### config.mk
export PLATFORM = asap7
export DESIGN_NAME = hd_transfer_ctrl
export DESIGN_NICKNAME = d
export VERILOG_FILES = /design/src/rtl/hd_transfer_ctrl.sv
export SDC_FILE = /design/constraint.sdc
export NUM_CORES = 1
export LEC_CHECK = 0
export BUFFER_PORTS_ARGS = -buffer_cell BUFx2_ASAP7_75t_R
export CAP_MARGIN = 20
export CORE_MARGIN = 1
export CORE_UTILIZATION = 35
export CORNER = WC
export DETAILED_ROUTE_END_ITERATION = 7
export SYNTH_ARGS = -nofsm -noshare
export SYNTH_HDL_FRONTEND = slang
export SYNTH_SLANG_ARGS = --single-unit
export TNS_END_PERCENT = 1
### constraint.sdc
# times in ps, capacitances in fF
create_clock -name clock -period 840 [get_ports clock]
set_input_delay 168 -clock clock [delete_from_list [all_inputs] [get_ports clock]]
set_output_delay 168 -clock clock [all_outputs]
set_load 1 [all_outputs]
### src/rtl/hd_transfer_ctrl.sv
// -----------------------------------------------------------------------------
// hd_transfer_ctrl
//   Moves a block of 32-bit words between a track/sector addressed hard drive
//   and a 1024-word memory. direction=0 loads (drive -> memory, one word per
//   cycle). direction=1 stores (memory -> drive, FETCH + STORE per word).
//
// Ports
//   clock, reset                  single clock, asynchronous active-high reset
//   start, direction              transfer request (sampled in IDLE), 0=load 1=store
//   start_track/_sector/_mem_addr first drive and memory addresses
//   word_count                    number of words to move, 0..1024
//   busy, done, error             status: busy outside IDLE, one-cycle done,
//                                 error held until the next accepted start
//   hd_track, hd_sector           drive address
//   hd_data_write, hd_flag_write  drive write data and strobe
//   hd_data_read                  drive read data, combinational from the address
//   mem_addr, mem_data_write      memory address and write data
//   mem_write                     memory write strobe
//   mem_data_read                 memory read data, valid one cycle after mem_addr
// -----------------------------------------------------------------------------
module hd_transfer_ctrl #(
   parameter int unsigned SECTORS_PER_TRACK = 64,
   parameter int unsigned TRACKS            = 128
) (
   input  logic        clock,
   input  logic        reset,
   input  logic        start,
   input  logic        direction,
   input  logic [6:0]  start_track,
   input  logic [13:0] start_sector,
   input  logic [9:0]  start_mem_addr,
   input  logic [10:0] word_count,
   output logic        busy,
   output logic        done,
   output logic        error,
   output logic [6:0]  hd_track,
   output logic [13:0] hd_sector,
   output logic [31:0] hd_data_write,
   output logic        hd_flag_write,
   input  logic [31:0] hd_data_read,
   output logic [9:0]  mem_addr,
   output logic [31:0] mem_data_write,
   output logic        mem_write,
   input  logic [31:0] mem_data_read
);

   localparam logic [13:0] SECTOR_LAST = 14'(SECTORS_PER_TRACK - 1);
   localparam logic [6:0]  TRACK_LAST  = 7'(TRACKS - 1);

   typedef enum logic [2:0] {
      S_IDLE,
      S_CHECK,
      S_LOAD,
      S_FETCH,
      S_STORE,
      S_FINISH
   } state_t;

   state_t      state_q;

   // Request captured in IDLE, validated in CHECK.
   logic [6:0]  lat_track_q;
   logic [13:0] lat_sector_q;
   logic        dir_q;
   logic [10:0] cnt_q;

   // Registered outputs.
   logic        busy_q;
   logic        done_q;
   logic        error_q;
   logic        mem_write_q;
   logic        hd_flag_write_q;
   logic [6:0]  hd_track_q;
   logic [13:0] hd_sector_q;
   logic [9:0]  mem_addr_q;
   logic [31:0] hd_data_write_q;

   // Next-address and decision terms.
   logic        start_bad_d;
   logic        last_word_d;
   logic        sector_wrap_d;
   logic        track_ovf_d;
   logic [13:0] sector_next_d;
   logic [6:0]  track_next_d;
   logic [9:0]  mem_addr_next_d;

   // NOTE: every variable written in always_comb is assigned on every path,
   // so no latch can be inferred.
   always_comb begin
      start_bad_d     = (32'(lat_sector_q) >= SECTORS_PER_TRACK) ||
                        (32'(lat_track_q)  >= TRACKS);
      last_word_d     = (cnt_q == 11'd1);
      sector_wrap_d   = (hd_sector_q == SECTOR_LAST);
      track_ovf_d     = sector_wrap_d && (hd_track_q == TRACK_LAST);
      sector_next_d   = sector_wrap_d ? 14'd0 : hd_sector_q + 14'd1;
      track_next_d    = sector_wrap_d ? hd_track_q + 7'd1 : hd_track_q;
      mem_addr_next_d = mem_addr_q + 10'd1;   // wraps modulo 1024
   end

   // NOTE: all state below uses non-blocking assignments so every register
   // in this block samples the values that were present before the edge.
   always_ff @(posedge clock or posedge reset) begin
      if (reset) begin
         state_q         <= S_IDLE;
         lat_track_q     <= '0;
         lat_sector_q    <= '0;
         dir_q           <= 1'b0;
         cnt_q           <= '0;
         busy_q          <= 1'b0;
         done_q          <= 1'b0;
         error_q         <= 1'b0;
         mem_write_q     <= 1'b0;
         hd_flag_write_q <= 1'b0;
         hd_track_q      <= '0;
         hd_sector_q     <= '0;
         mem_addr_q      <= '0;
         hd_data_write_q <= '0;
      end else begin
         // Strobes are single-cycle unless the next state re-asserts them.
         done_q          <= 1'b0;
         mem_write_q     <= 1'b0;
         hd_flag_write_q <= 1'b0;

         case (state_q)
            S_IDLE: begin
               if (start) begin
                  lat_track_q  <= start_track;
                  lat_sector_q <= start_sector;
                  dir_q        <= direction;
                  cnt_q        <= word_count;
                  // Presenting the first memory address already in CHECK lets
                  // the read data for the first stored word arrive by FETCH.
                  mem_addr_q   <= start_mem_addr;
                  error_q      <= 1'b0;
                  busy_q       <= 1'b1;
                  state_q      <= S_CHECK;
               end
            end

            S_CHECK: begin
               if (start_bad_d) begin
                  error_q <= 1'b1;
                  done_q  <= 1'b1;
                  state_q <= S_FINISH;
               end else if (cnt_q == 11'd0) begin
                  done_q  <= 1'b1;
                  state_q <= S_FINISH;
               end else begin
                  hd_track_q  <= lat_track_q;
                  hd_sector_q <= lat_sector_q;
                  if (!dir_q) begin
                     mem_write_q <= 1'b1;
                     state_q     <= S_LOAD;
                  end else begin
                     state_q     <= S_FETCH;
                  end
               end
            end

            // One word per cycle: the memory write strobe is high throughout
            // LOAD and the data path is hd_data_read straight to memory.
            S_LOAD: begin
               cnt_q <= cnt_q - 11'd1;
               if (last_word_d) begin
                  done_q  <= 1'b1;
                  state_q <= S_FINISH;
               end else if (track_ovf_d) begin
                  // Ran off the last track with words still pending.
                  error_q <= 1'b1;
                  done_q  <= 1'b1;
                  state_q <= S_FINISH;
               end else begin
                  hd_sector_q <= sector_next_d;
                  hd_track_q  <= track_next_d;
                  mem_addr_q  <= mem_addr_next_d;
                  mem_write_q <= 1'b1;
               end
            end

            // The word for this iteration is on mem_data_read now; register it
            // so data, strobe and drive address line up during STORE, and move
            // the memory address on so the next word is read during STORE.
            S_FETCH: begin
               hd_data_write_q <= mem_data_read;
               hd_flag_write_q <= 1'b1;
               if (!last_word_d) begin
                  mem_addr_q <= mem_addr_next_d;
               end
               state_q <= S_STORE;
            end

            S_STORE: begin
               cnt_q <= cnt_q - 11'd1;
               if (last_word_d) begin
                  done_q  <= 1'b1;
                  state_q <= S_FINISH;
               end else if (track_ovf_d) begin
                  error_q <= 1'b1;
                  done_q  <= 1'b1;
                  state_q <= S_FINISH;
               end else begin
                  hd_sector_q <= sector_next_d;
                  hd_track_q  <= track_next_d;
                  state_q     <= S_FETCH;
               end
            end

            S_FINISH: begin
               busy_q  <= 1'b0;
               state_q <= S_IDLE;
            end

            default: begin
               busy_q  <= 1'b0;
               state_q <= S_IDLE;
            end
         endcase
      end
   end

   assign busy           = busy_q;
   assign done           = done_q;
   assign error          = error_q;
   assign hd_track       = hd_track_q;
   assign hd_sector      = hd_sector_q;
   assign hd_data_write  = hd_data_write_q;
   assign hd_flag_write  = hd_flag_write_q;
   assign mem_addr       = mem_addr_q;
   assign mem_write      = mem_write_q;
   assign mem_data_write = hd_data_read;

endmodule
==> results of run 1 <==
metrics by stage:
| step | hold WS [ps] | std cells | power (mW) | utilization [%] | setup WS [ps] |
|---|---|---|---|---|---|
| final | 96.9 | 935 | 0.645 | 42.0 | 134 |
| after global routing | 89.2 | 935 | 0.675 | 42.0 | 105 |
| after CTS | 92.7 | 935 | 0.649 | 42.0 | 139 |
| after detailed placement | 98.1 | 919 | 0.583 | 41.2 | 142 |
| after global placement | 97.4 | 919 | 0.583 | 41.2 | 148 |
| after floorplan | 91.4 | 724 | 0.522 | - | 183 |
worst min-delay path, cell delays in order:
cell	delay (ps)
BUFx2	24
NOR2x1	17
OAI21x1	13
metal layers:
metal,vias to the layer above,track usage (%),wire length [um]
M1,2356,-,-
M2,3490,18.8,782
M3,339,12.8,807
M4,111,2.27,201
M5,12,2.04,58
M6,0,0.102,1
M7,-,0,0
path summary, 6_finish.rpt:
check / end / slack [ps] / startpoint
setup / recovery: hd_sector[2] / 134 / cnt_q[0]
hold / removal: cnt_q[5] / 97 / word_count[5]
setup reg to reg: hd_sector[2] / 134 / cnt_q[0]
hold reg to reg: mem_addr[6] / 98 / mem_addr[6]
max in group asynchronous: hd_track[1] / 543 / reset
min in group asynchronous: hd_data_write[14] / 105 / reset
cells by family after synthesis:
family | after synthesis | synth area share, %
compound gates | 208 | 26.3
buf+inv | 158 | 10.7
simple gates | 149 | 16.0
flops | 104 | 46.7
xor+xnor | 1 | 0.190
other cells | 1 | 0.0518
layout make-up:
cell class / instances / area share, %
Tie cell: 104 / 4.55
Tap cell: 114 / 3.32
Multi-Input combinational cell: 358 / 35.9
Timing Repair Buffer: 152 / 11.1
Clock inverter: 1 / 0.0728
Sequential cell: 104 / 39.4
Inverter: 87 / 3.85
Clock buffer: 15 / 1.75
registers in the layout (all words and copies together) (netlist names):
| name | cells |
|---|---|
| mem_addr | 10 |
| error | 1 |
| done | 1 |
| cnt_q | 11 |
| hd_flag_write | 1 |
| hd_data_write | 32 |
| hd_sector | 14 |
| mem_write | 1 |
| dir_q | 1 |
| busy | 1 |
| state_q | 3 |
| lat_track_q | 7 |
| hd_track | 7 |
| lat_sector_q | 14 |
report_power, final:
| group | leakage (nW) | internal [mW] | switching, mW |
|---|---|---|---|
| clock network | 31.5 | 0.0299 | 0.0365 |
| registers | 261 | 0.198 | 0.0434 |
| logic | 615 | 0.171 | 0.166 |
| total | 907 | 0.399 | 0.245 |
placed cells by master (no fill, tap or decap), types with 2 or more instances in the layout:
master	netlist	routed
AND3x1	12	12
OR5x1	3	3
OA22x2	2	2
AND5x1	2	2
OR4x1	10	10
OR3x1	29	29
AND4x1	10	10
AND2x2	9	9
DFFASRHQNx1	104	104
AO21x1	61	61
NOR2x1	10	10
AOI21x1	9	9
BUFx10	0	3
NAND2x1	26	26
OR2x2	37	37
BUFx2	69	153
OA211x2	6	6
OAI22x1	4	4
AO22x1	22	22
OA21x2	73	73
AO32x1	9	9
OAI21x1	17	17
INVx1	87	86
BUFx4	0	9
TIEHIx1	1	104
synth_stat cells (2+ instances only):
| cell type | count |
|---|---|
| OR2x2 | 37 |
| NOR2x1 | 10 |
| AND5x1 | 2 |
| AO22x1 | 22 |
| AND4x1 | 10 |
| AND3x1 | 12 |
| AOI21x1 | 9 |
| INVx1 | 87 |
| BUFx2 | 69 |
| OR4x1 | 10 |
| DFFASRHQNx1 | 104 |
| OA211x2 | 6 |
| OA22x2 | 2 |
| AO32x1 | 9 |
| OR5x1 | 3 |
| NAND2x1 | 26 |
| AND2x2 | 9 |
| OAI22x1 | 4 |
| OA21x2 | 73 |
| OR3x1 | 29 |
| OAI21x1 | 17 |
| AO21x1 | 61 |
==> impl_metrics.ini, run 1 <==
[critical_path]
arrival_ps = 769
critical-path-max-stage-delay_ps = 125
slowest_stage = DFFASRHQNx1
worstSetupEndpointType = register
cp.depth = 7
cp_data_required_time_ps = 903
cp_cell_sequence = AND4x1, AND5x1, OA21x2, AO221x1, INVx1, AO21x1, OAI21x1
crit_fanout = 16
crit_buf_inv = 1
r2r_cells = 7
critical-path-top-delay-family = compound AO/OA/AOI/OAI gates
start_kind = register
path_class = register to register

[yosys]
yosysWarnings = 1
postSynth.asyncResetShare_pct = 100
syn_inst = 621
seq_area_frac_synth_pct = 46.7
synth_seq_cells = 104
syn_avg_cell_area_sq_um = 0.136
yosysTopAreaCell = DFFASRHQNx1
synthDistinctLibCells = 32
synth_ff_type = DFFASRHQNx1
synthTopCellsByArea = DFFASRHQNx1 (47%), OA21x2 (8.8%), AO21x1 (6.3%)
netlist_area_sq_um = 84.5
synth_top_area_share_pct = 46.7

[clocking]
cts_setup_buffers = 0
cts_buffers = 9
cts.sinks = 104
clkTransAtPathRegs_ps = 42
clk_path_buf_depth = 2
ctsHoldBuffers = 0
insertion_delay_ps = 96
ctsResizeCount = 0
clockRootBuffer = BUFx4
cts_tree = built
cts_htree_levels = 3

[finish]
num-nets-final = 926
area_delta_synth_final_pct = 18.4
diodes = 0
drive_above_1_share_pct = 36.4
stdcell_area_sq_um = 100
seq_area_sq_um = 39.4
fillers = 1256
multi_input_comb_area_sq_um = 36.0

[detailed_routing]
via_count = 6308
drt_first_pass_iters = 4
avgViaCountPerCell = 6.75
ant_nets = 0
wl_per_cell_um = 1.98
drc_errors = 0
drtIter0Drc = 200
finalWirelength_um = 1850

[timing]
fmax_ghz = 1.42
min_period_over_period_pct = 84.0
slew_viol_final = 0
max_slew_margin_pct = 30.9
tns_ps = 0
setup_violations = 0
clock_skew_ps = 7.17
finalHoldViolCount = 0
rsz0062_at_grt = no
tightest_slew_ps = 221
period_needed_ps = 706

[global_routing]
grt_use_total_pct = 7.26
grt_pass1_vias = 5600
grt_pass1_wl_um = 2870
grt-ovfl-total = 0
grt_max_degree = 57

[floorplan]
fp-row-count = 57
core_sq_um = 239
ios = 210
die_area_sq_um = 308
start_util_pct = 35.4
fp.dieW_um = 17.5
die_height_um = 17.5

[place]
io_buffer_count = 145
postPlaceCellArea_sq_um = 98.3
post-dp-hpwl_um = 1330
gp_congestion = 0.547

[power_and_ir_drop]
p_leak_nw = 907
power_density_nw_per_um2 = 6450
ir_worst_vdd_mv = 1.59

[outcome]
outcome = complete, no violations

[worst_hold_path]
hold_depth = 3
hold_path.class = input port to register

[flow_run]
max_cap_viol_count = 0
No activity file was read; power rests on OpenSTA's default activity.
==> inputs of run 2 (changes only) <==
- clock period: 840 -> 630 ps (I/O delays scaled with it)
==> run 2 against run 1 <==
Against the previous run:
- sequential share of layout area fell by 0.24 points
- count of clock-buffer cells in the layout fell by 4
- wire length rose by 0.54%
- hold slack got worse by 55 ps
- via count rose by 0.71%
==> impl_metrics.ini, run 2 (synthesis gave the netlist of run 1 again) <==
[critical_path]
crit_fanout = 11
worstSetupEndpointType = register
start_kind = register
path_class = register to register
cp_data_required_time_ps = 702
arrival_ps = 632

[global_routing]
grt_pass1_wl_um = 2850
grt_pass1_vias = 5553
grt-ovfl-total = 0
grt_use_total_pct = 7.22
grt_max_degree = 58

[finish]
fillers = 1253
layout.cells.non_filler = 944
fin_util_pct = 42.2
area_delta_synth_final_pct = 19.2
stdcell_area_sq_um = 101
largest_reg_flops = 32
diodes = 0
final_cell_mix = BUFx2 (159), DFFASRHQNx1 (104), TIEHIx1 (104)
drive_above_1_share_pct = 37.1
num-nets-final = 935
mostFrequentLayoutCell = BUFx2

[timing]
period_needed_ps = 560
finalHoldViolCount = 0
setup_violations = 0
tightest_slew_ps = 195
whs_ps = 42.3
rsz0062_at_grt = no
min_period_over_period_pct = 88.9
slew_viol_final = 0
clock_skew_ps = 8.73
fin_ws_ps = 69.7
fmax_ghz = 1.78
tns_ps = 0
max_slew_margin_pct = 39.0

[detailed_routing]
wl_per_cell_um = 1.97
drtIter0Drc = 136
drt-m2-wl_um = 819
drc_errors = 0
route.m3.wl_um = 814
drt_first_pass_iters = 4
avgViaCountPerCell = 6.73
dr_wl_m4_um = 172
finalWirelength_um = 1860
via_count = 6353
ant_nets = 0

[power_and_ir_drop]
p_leak_nw = 916
power_uw = 863
power_density_nw_per_um2 = 8580
ir_worst_vdd_mv = 2.28

[place]
gp_congestion = 0.542
pre_cts_ws_ps = 77.7
post-dp-hpwl_um = 1340
io_buffer_count = 145
postPlaceCellArea_sq_um = 98.9
dp_cells = 928

[clocking]
insertion_delay_ps = 99
clockRootBuffer = BUFx4
cts_tree = built
clkTransAtPathRegs_ps = 47
clk_path_buf_depth = 2
ctsHoldBuffers = 0
cts_buffers = 9
ctsResizeCount = 0
cts_setup_buffers = 0
cts_htree_levels = 3
cts.sinks = 104

[floorplan]
die_height_um = 17.5
fp-row-count = 57
core_sq_um = 239
start_util_pct = 35.4
ios = 210
die_area_sq_um = 308
fp.dieW_um = 17.5

[outcome]
outcome = complete, no violations

[flow_run]
max_cap_viol_count = 0

[worst_hold_path]
hold_path.class = input port to async pin
==> run 2: cell type report <==
type	instances	area (sq um)	area share, %
Clock inverter	5	0.452	0.449
Multi-Input combinational cell	358	36.0	35.7
Timing Repair Buffer	161	11.8	11.7
Tie cell	104	4.55	4.52
Tap cell	114	3.32	3.30
Clock buffer	11	1.33	1.32
Sequential cell	104	39.4	39.2
Inverter	87	3.85	3.82
==> run 2: power by group <==
part | total, mW | internal [mW] | switching [mW]
Sequential | 0.317 | 0.263 | 0.0539
Combinational | 0.459 | 0.232 | 0.226
Clock | 0.0871 | 0.0343 | 0.0528
==> run 2: final timing paths <==
check                         startpoint           endpoint  slack [ps]  depth (start not counted)
max in group asynchronous          reset        hd_track[6]         416                          3
min reg2reg                     cnt_q[4]           cnt_q[4]          98                          1
max reg2reg                 hd_sector[2]        mem_addr[0]          70                          6
min                                reset  hd_data_write[14]          42                          2
min in group clock         word_count[5]           cnt_q[5]          49                          3
max                         hd_sector[2]        mem_addr[0]          70                          6
==> run 2: routing by layer <==
layer,track usage [%],share of wire [%]
M2,19.2,44
M3,12.5,44
M4,2.04,9.2
M5,1.91,2.8
M6,0.102,0
M7,0,0
==> run 2: critical path, stage by stage, from the launching register on <==
cell and delay, ps:
DFFASRHQNx1 114, OR4x1 95, OR3x1 73, OR4x1 89, OAI22x1 77, OR3x1 46
OA211x2 38
==> inputs of run 3 (changes only) <==
- ABC_AREA: default -> 1
==> run 3 against run 2 <==
Against the previous run:
- combinational power up 20%
- synthesized cell count rose by 11%
- critical endpoint is now hd_track[6]
- non-clock buffer count decreased by 4
- critical path depth increased by 2
- count of clock-buffer cells in the layout down 2
- cell count is 9.0% higher
- clock power rose by 5.5%
- die area increased by 9.1%
- register-to-register slack better by 25 ps
- global-route usage shrank 0.29 points
- sequential power hardly changed
==> impl_metrics.ini, run 3 <==
[yosys]
synthTopCellsByCount = DFFASRHQNx1 (104), INVx1 (95), NOR2x1 (94)
synth_seq_cells = 104
postSynth.asyncResetShare_pct = 100
synth_ff_type = DFFASRHQNx1
yosysTopAreaCell = DFFASRHQNx1
synthTopCellsByArea = DFFASRHQNx1 (42%), NOR2x1 (8.8%), AO21x1 (7.1%)
synth_most_common_cell = DFFASRHQNx1
synth_top_area_share_pct = 42.3
syn_inst = 691
syn_avg_cell_area_sq_um = 0.135
netlist_area_sq_um = 93.3
yosysWarnings = 1
seq_area_frac_synth_pct = 42.3
synthDistinctLibCells = 34

[timing]
slew_viol_final = 0
rsz0062_at_grt = no
min_period_over_period_pct = 84.9
fmax_ghz = 1.87
clock_skew_ps = 10.2
tightest_slew_ps = 213
period_needed_ps = 535
tns_ps = 0
finalHoldViolCount = 0
max_slew_margin_pct = 33.6
setup_violations = 0

[detailed_routing]
finalWirelength_um = 1920
wl_per_cell_um = 1.87
ant_nets = 0
via_count = 6462
drt_first_pass_iters = 3
drc_errors = 0
drtIter0Drc = 138
avgViaCountPerCell = 6.28

[flow_run]
max_cap_viol_count = 0

[finish]
area_delta_synth_final_pct = 18.3
mostFrequentLayoutCell = BUFx2
num-nets-final = 1014
drive_above_1_share_pct = 29.5
fillers = 1382
diodes = 0
layout.cells.non_filler = 1029
final_cell_mix = BUFx2 (153), DFFASRHQNx1 (104), TIEHIx1 (104)
largest_reg_flops = 32

[floorplan]
die_area_sq_um = 336
ios = 210
start_util_pct = 35.4
fp-row-count = 60
die_height_um = 18.3
core_sq_um = 263
fp.dieW_um = 18.3

[critical_path]
crit_fanout = 20
start_kind = register
cp_cell_sequence = NAND2x2, NOR2x1, INVx2, BUFx2, OAI21x1, OAI22x1, NAND3x1, NAND2x1
regToRegEndpoint = hd_track[6]
path_class = register to register
slowest_stage = DFFASRHQNx1
rr_startpoint = state_q[2]
critical-path-top-delay-family = simple AND/OR/NAND/NOR gates
worstSetupEndpointType = register
crit_buf_inv = 2
cp_data_required_time_ps = 703
r2r_cells = 8
critPathLaunch = state_q[2]
ff2ff_setup_slack_ps = 95
critical-path-max-stage-delay_ps = 143
arrival_ps = 607

[clocking]
clkTransAtPathRegs_ps = 60
cts.sinks = 104
cts_htree_levels = 3
cts_setup_buffers = 0
clk_path_buf_depth = 2
clockRootBuffer = BUFx4
cts_tree = built
ctsHoldBuffers = 0
cts_buffers = 9
insertion_delay_ps = 103
ctsResizeCount = 0

[global_routing]
grt_use_total_pct = 6.93
gr-usage-m2_pct = 17.6
busiest_layer = M2
grt_max_degree = 66
use_m3_pct = 12.3
m4_usage_pct = 1.78
grt_pass1_wl_um = 3040
grt_pass1_vias = 5839
grt-ovfl-total = 0

[power_and_ir_drop]
ir_worst_vdd_mv = 3.12
power_density_nw_per_um2 = 8720
p_leak_nw = 978

[worst_hold_path]
worstHoldEndpoint = hd_data_write[25]
hold_path.class = input port to register
hold_depth = 2
worstHoldStart = mem_data_read[25]

[outcome]
outcome = complete, no violations

[place]
gp_congestion = 0.543
io_buffer_count = 145
post-dp-hpwl_um = 1470
dp_cells = 1013
==> run 3: cell count changes in the layout (fill, tap and decap cells not counted), moves of 19 or more <==
cell     previous run  this run
NOR2x1             10        94
OA21x2             73        13
OR2x2              37         1
OAI21x1            17        47
OR3x1              29         8
NAND2x1            26        46
NAND2x2             0        19
==> run 3: layout make-up <==
cell class,instances,area [sq um],share of cell area [%]
multi-input combinational,422,43.8,39.7
sequential,104,39.4,35.7
timing repair buffer,157,11.7,10.6
inverter,106,4.88,4.43
tie,104,4.55,4.12
tap,120,3.50,3.17
clock inverter,7,1.53,1.39
clock buffer,9,0.919,0.832
==> run 3: per-stage QoR <==
stage	worst slack, ps	cell area [sq um]	power, mW	hold WS (ps)	util [%]
6_report	95.0	110	0.962	38.5	41.9
5_1_grt	76.2	110	1.01	30.4	41.9
2_1_floorplan	15.4	97.8	0.798	81.5	-
3_5_place_dp	102	108	0.878	85.6	41.0
4_1_cts	96.6	110	0.969	35.9	41.9
3_3_place_gp	109	108	0.875	86.2	41.0
==> run 3: report_power, final <==
group | leakage, nW | switching [mW] | internal, mW
clock | 32.2 | 0.0630 | 0.0289
combinational | 707 | 0.310 | 0.241
sequential | 239 | 0.0645 | 0.254
==> run 3: worst max path at each step <==
stage / endpoint / slack (ps) / depth (start not counted)
final: hd_track[6] / 95 / 8
after CTS: lat_track_q[0] / 97 / 6
after global placement: lat_sector_q[4] / 109 / 6
after floorplan: busy / 15 / 1
after global routing: lat_track_q[0] / 76 / 6
after detailed placement: lat_sector_q[5] / 102 / 6
==> run 3: kinds of logic (layout without fill, tap and decap cells) <==
family / count (synthesis) / after routing / share of synthesized area (%)
flip-flops: 104 / 104 / 42.3
buffers and inverters: 164 / 279 / 10.7
XOR/XNOR: 9 / 9 / 1.55
other: 1 / 104 / 0.0469
AO/OA/AOI/OAI: 173 / 173 / 19.4
AND/OR/NAND/NOR: 240 / 240 / 26.0
==> run 3: per-layer routing <==
| layer | vias up | wire length (um) |
|---|---|---|
| M7 | - | 0 |
| M3 | 331 | 856 |
| M1 | 2468 | - |
| M4 | 117 | 166 |
| M6 | 0 | 1 |
| M5 | 16 | 86 |
| M2 | 3530 | 812 |
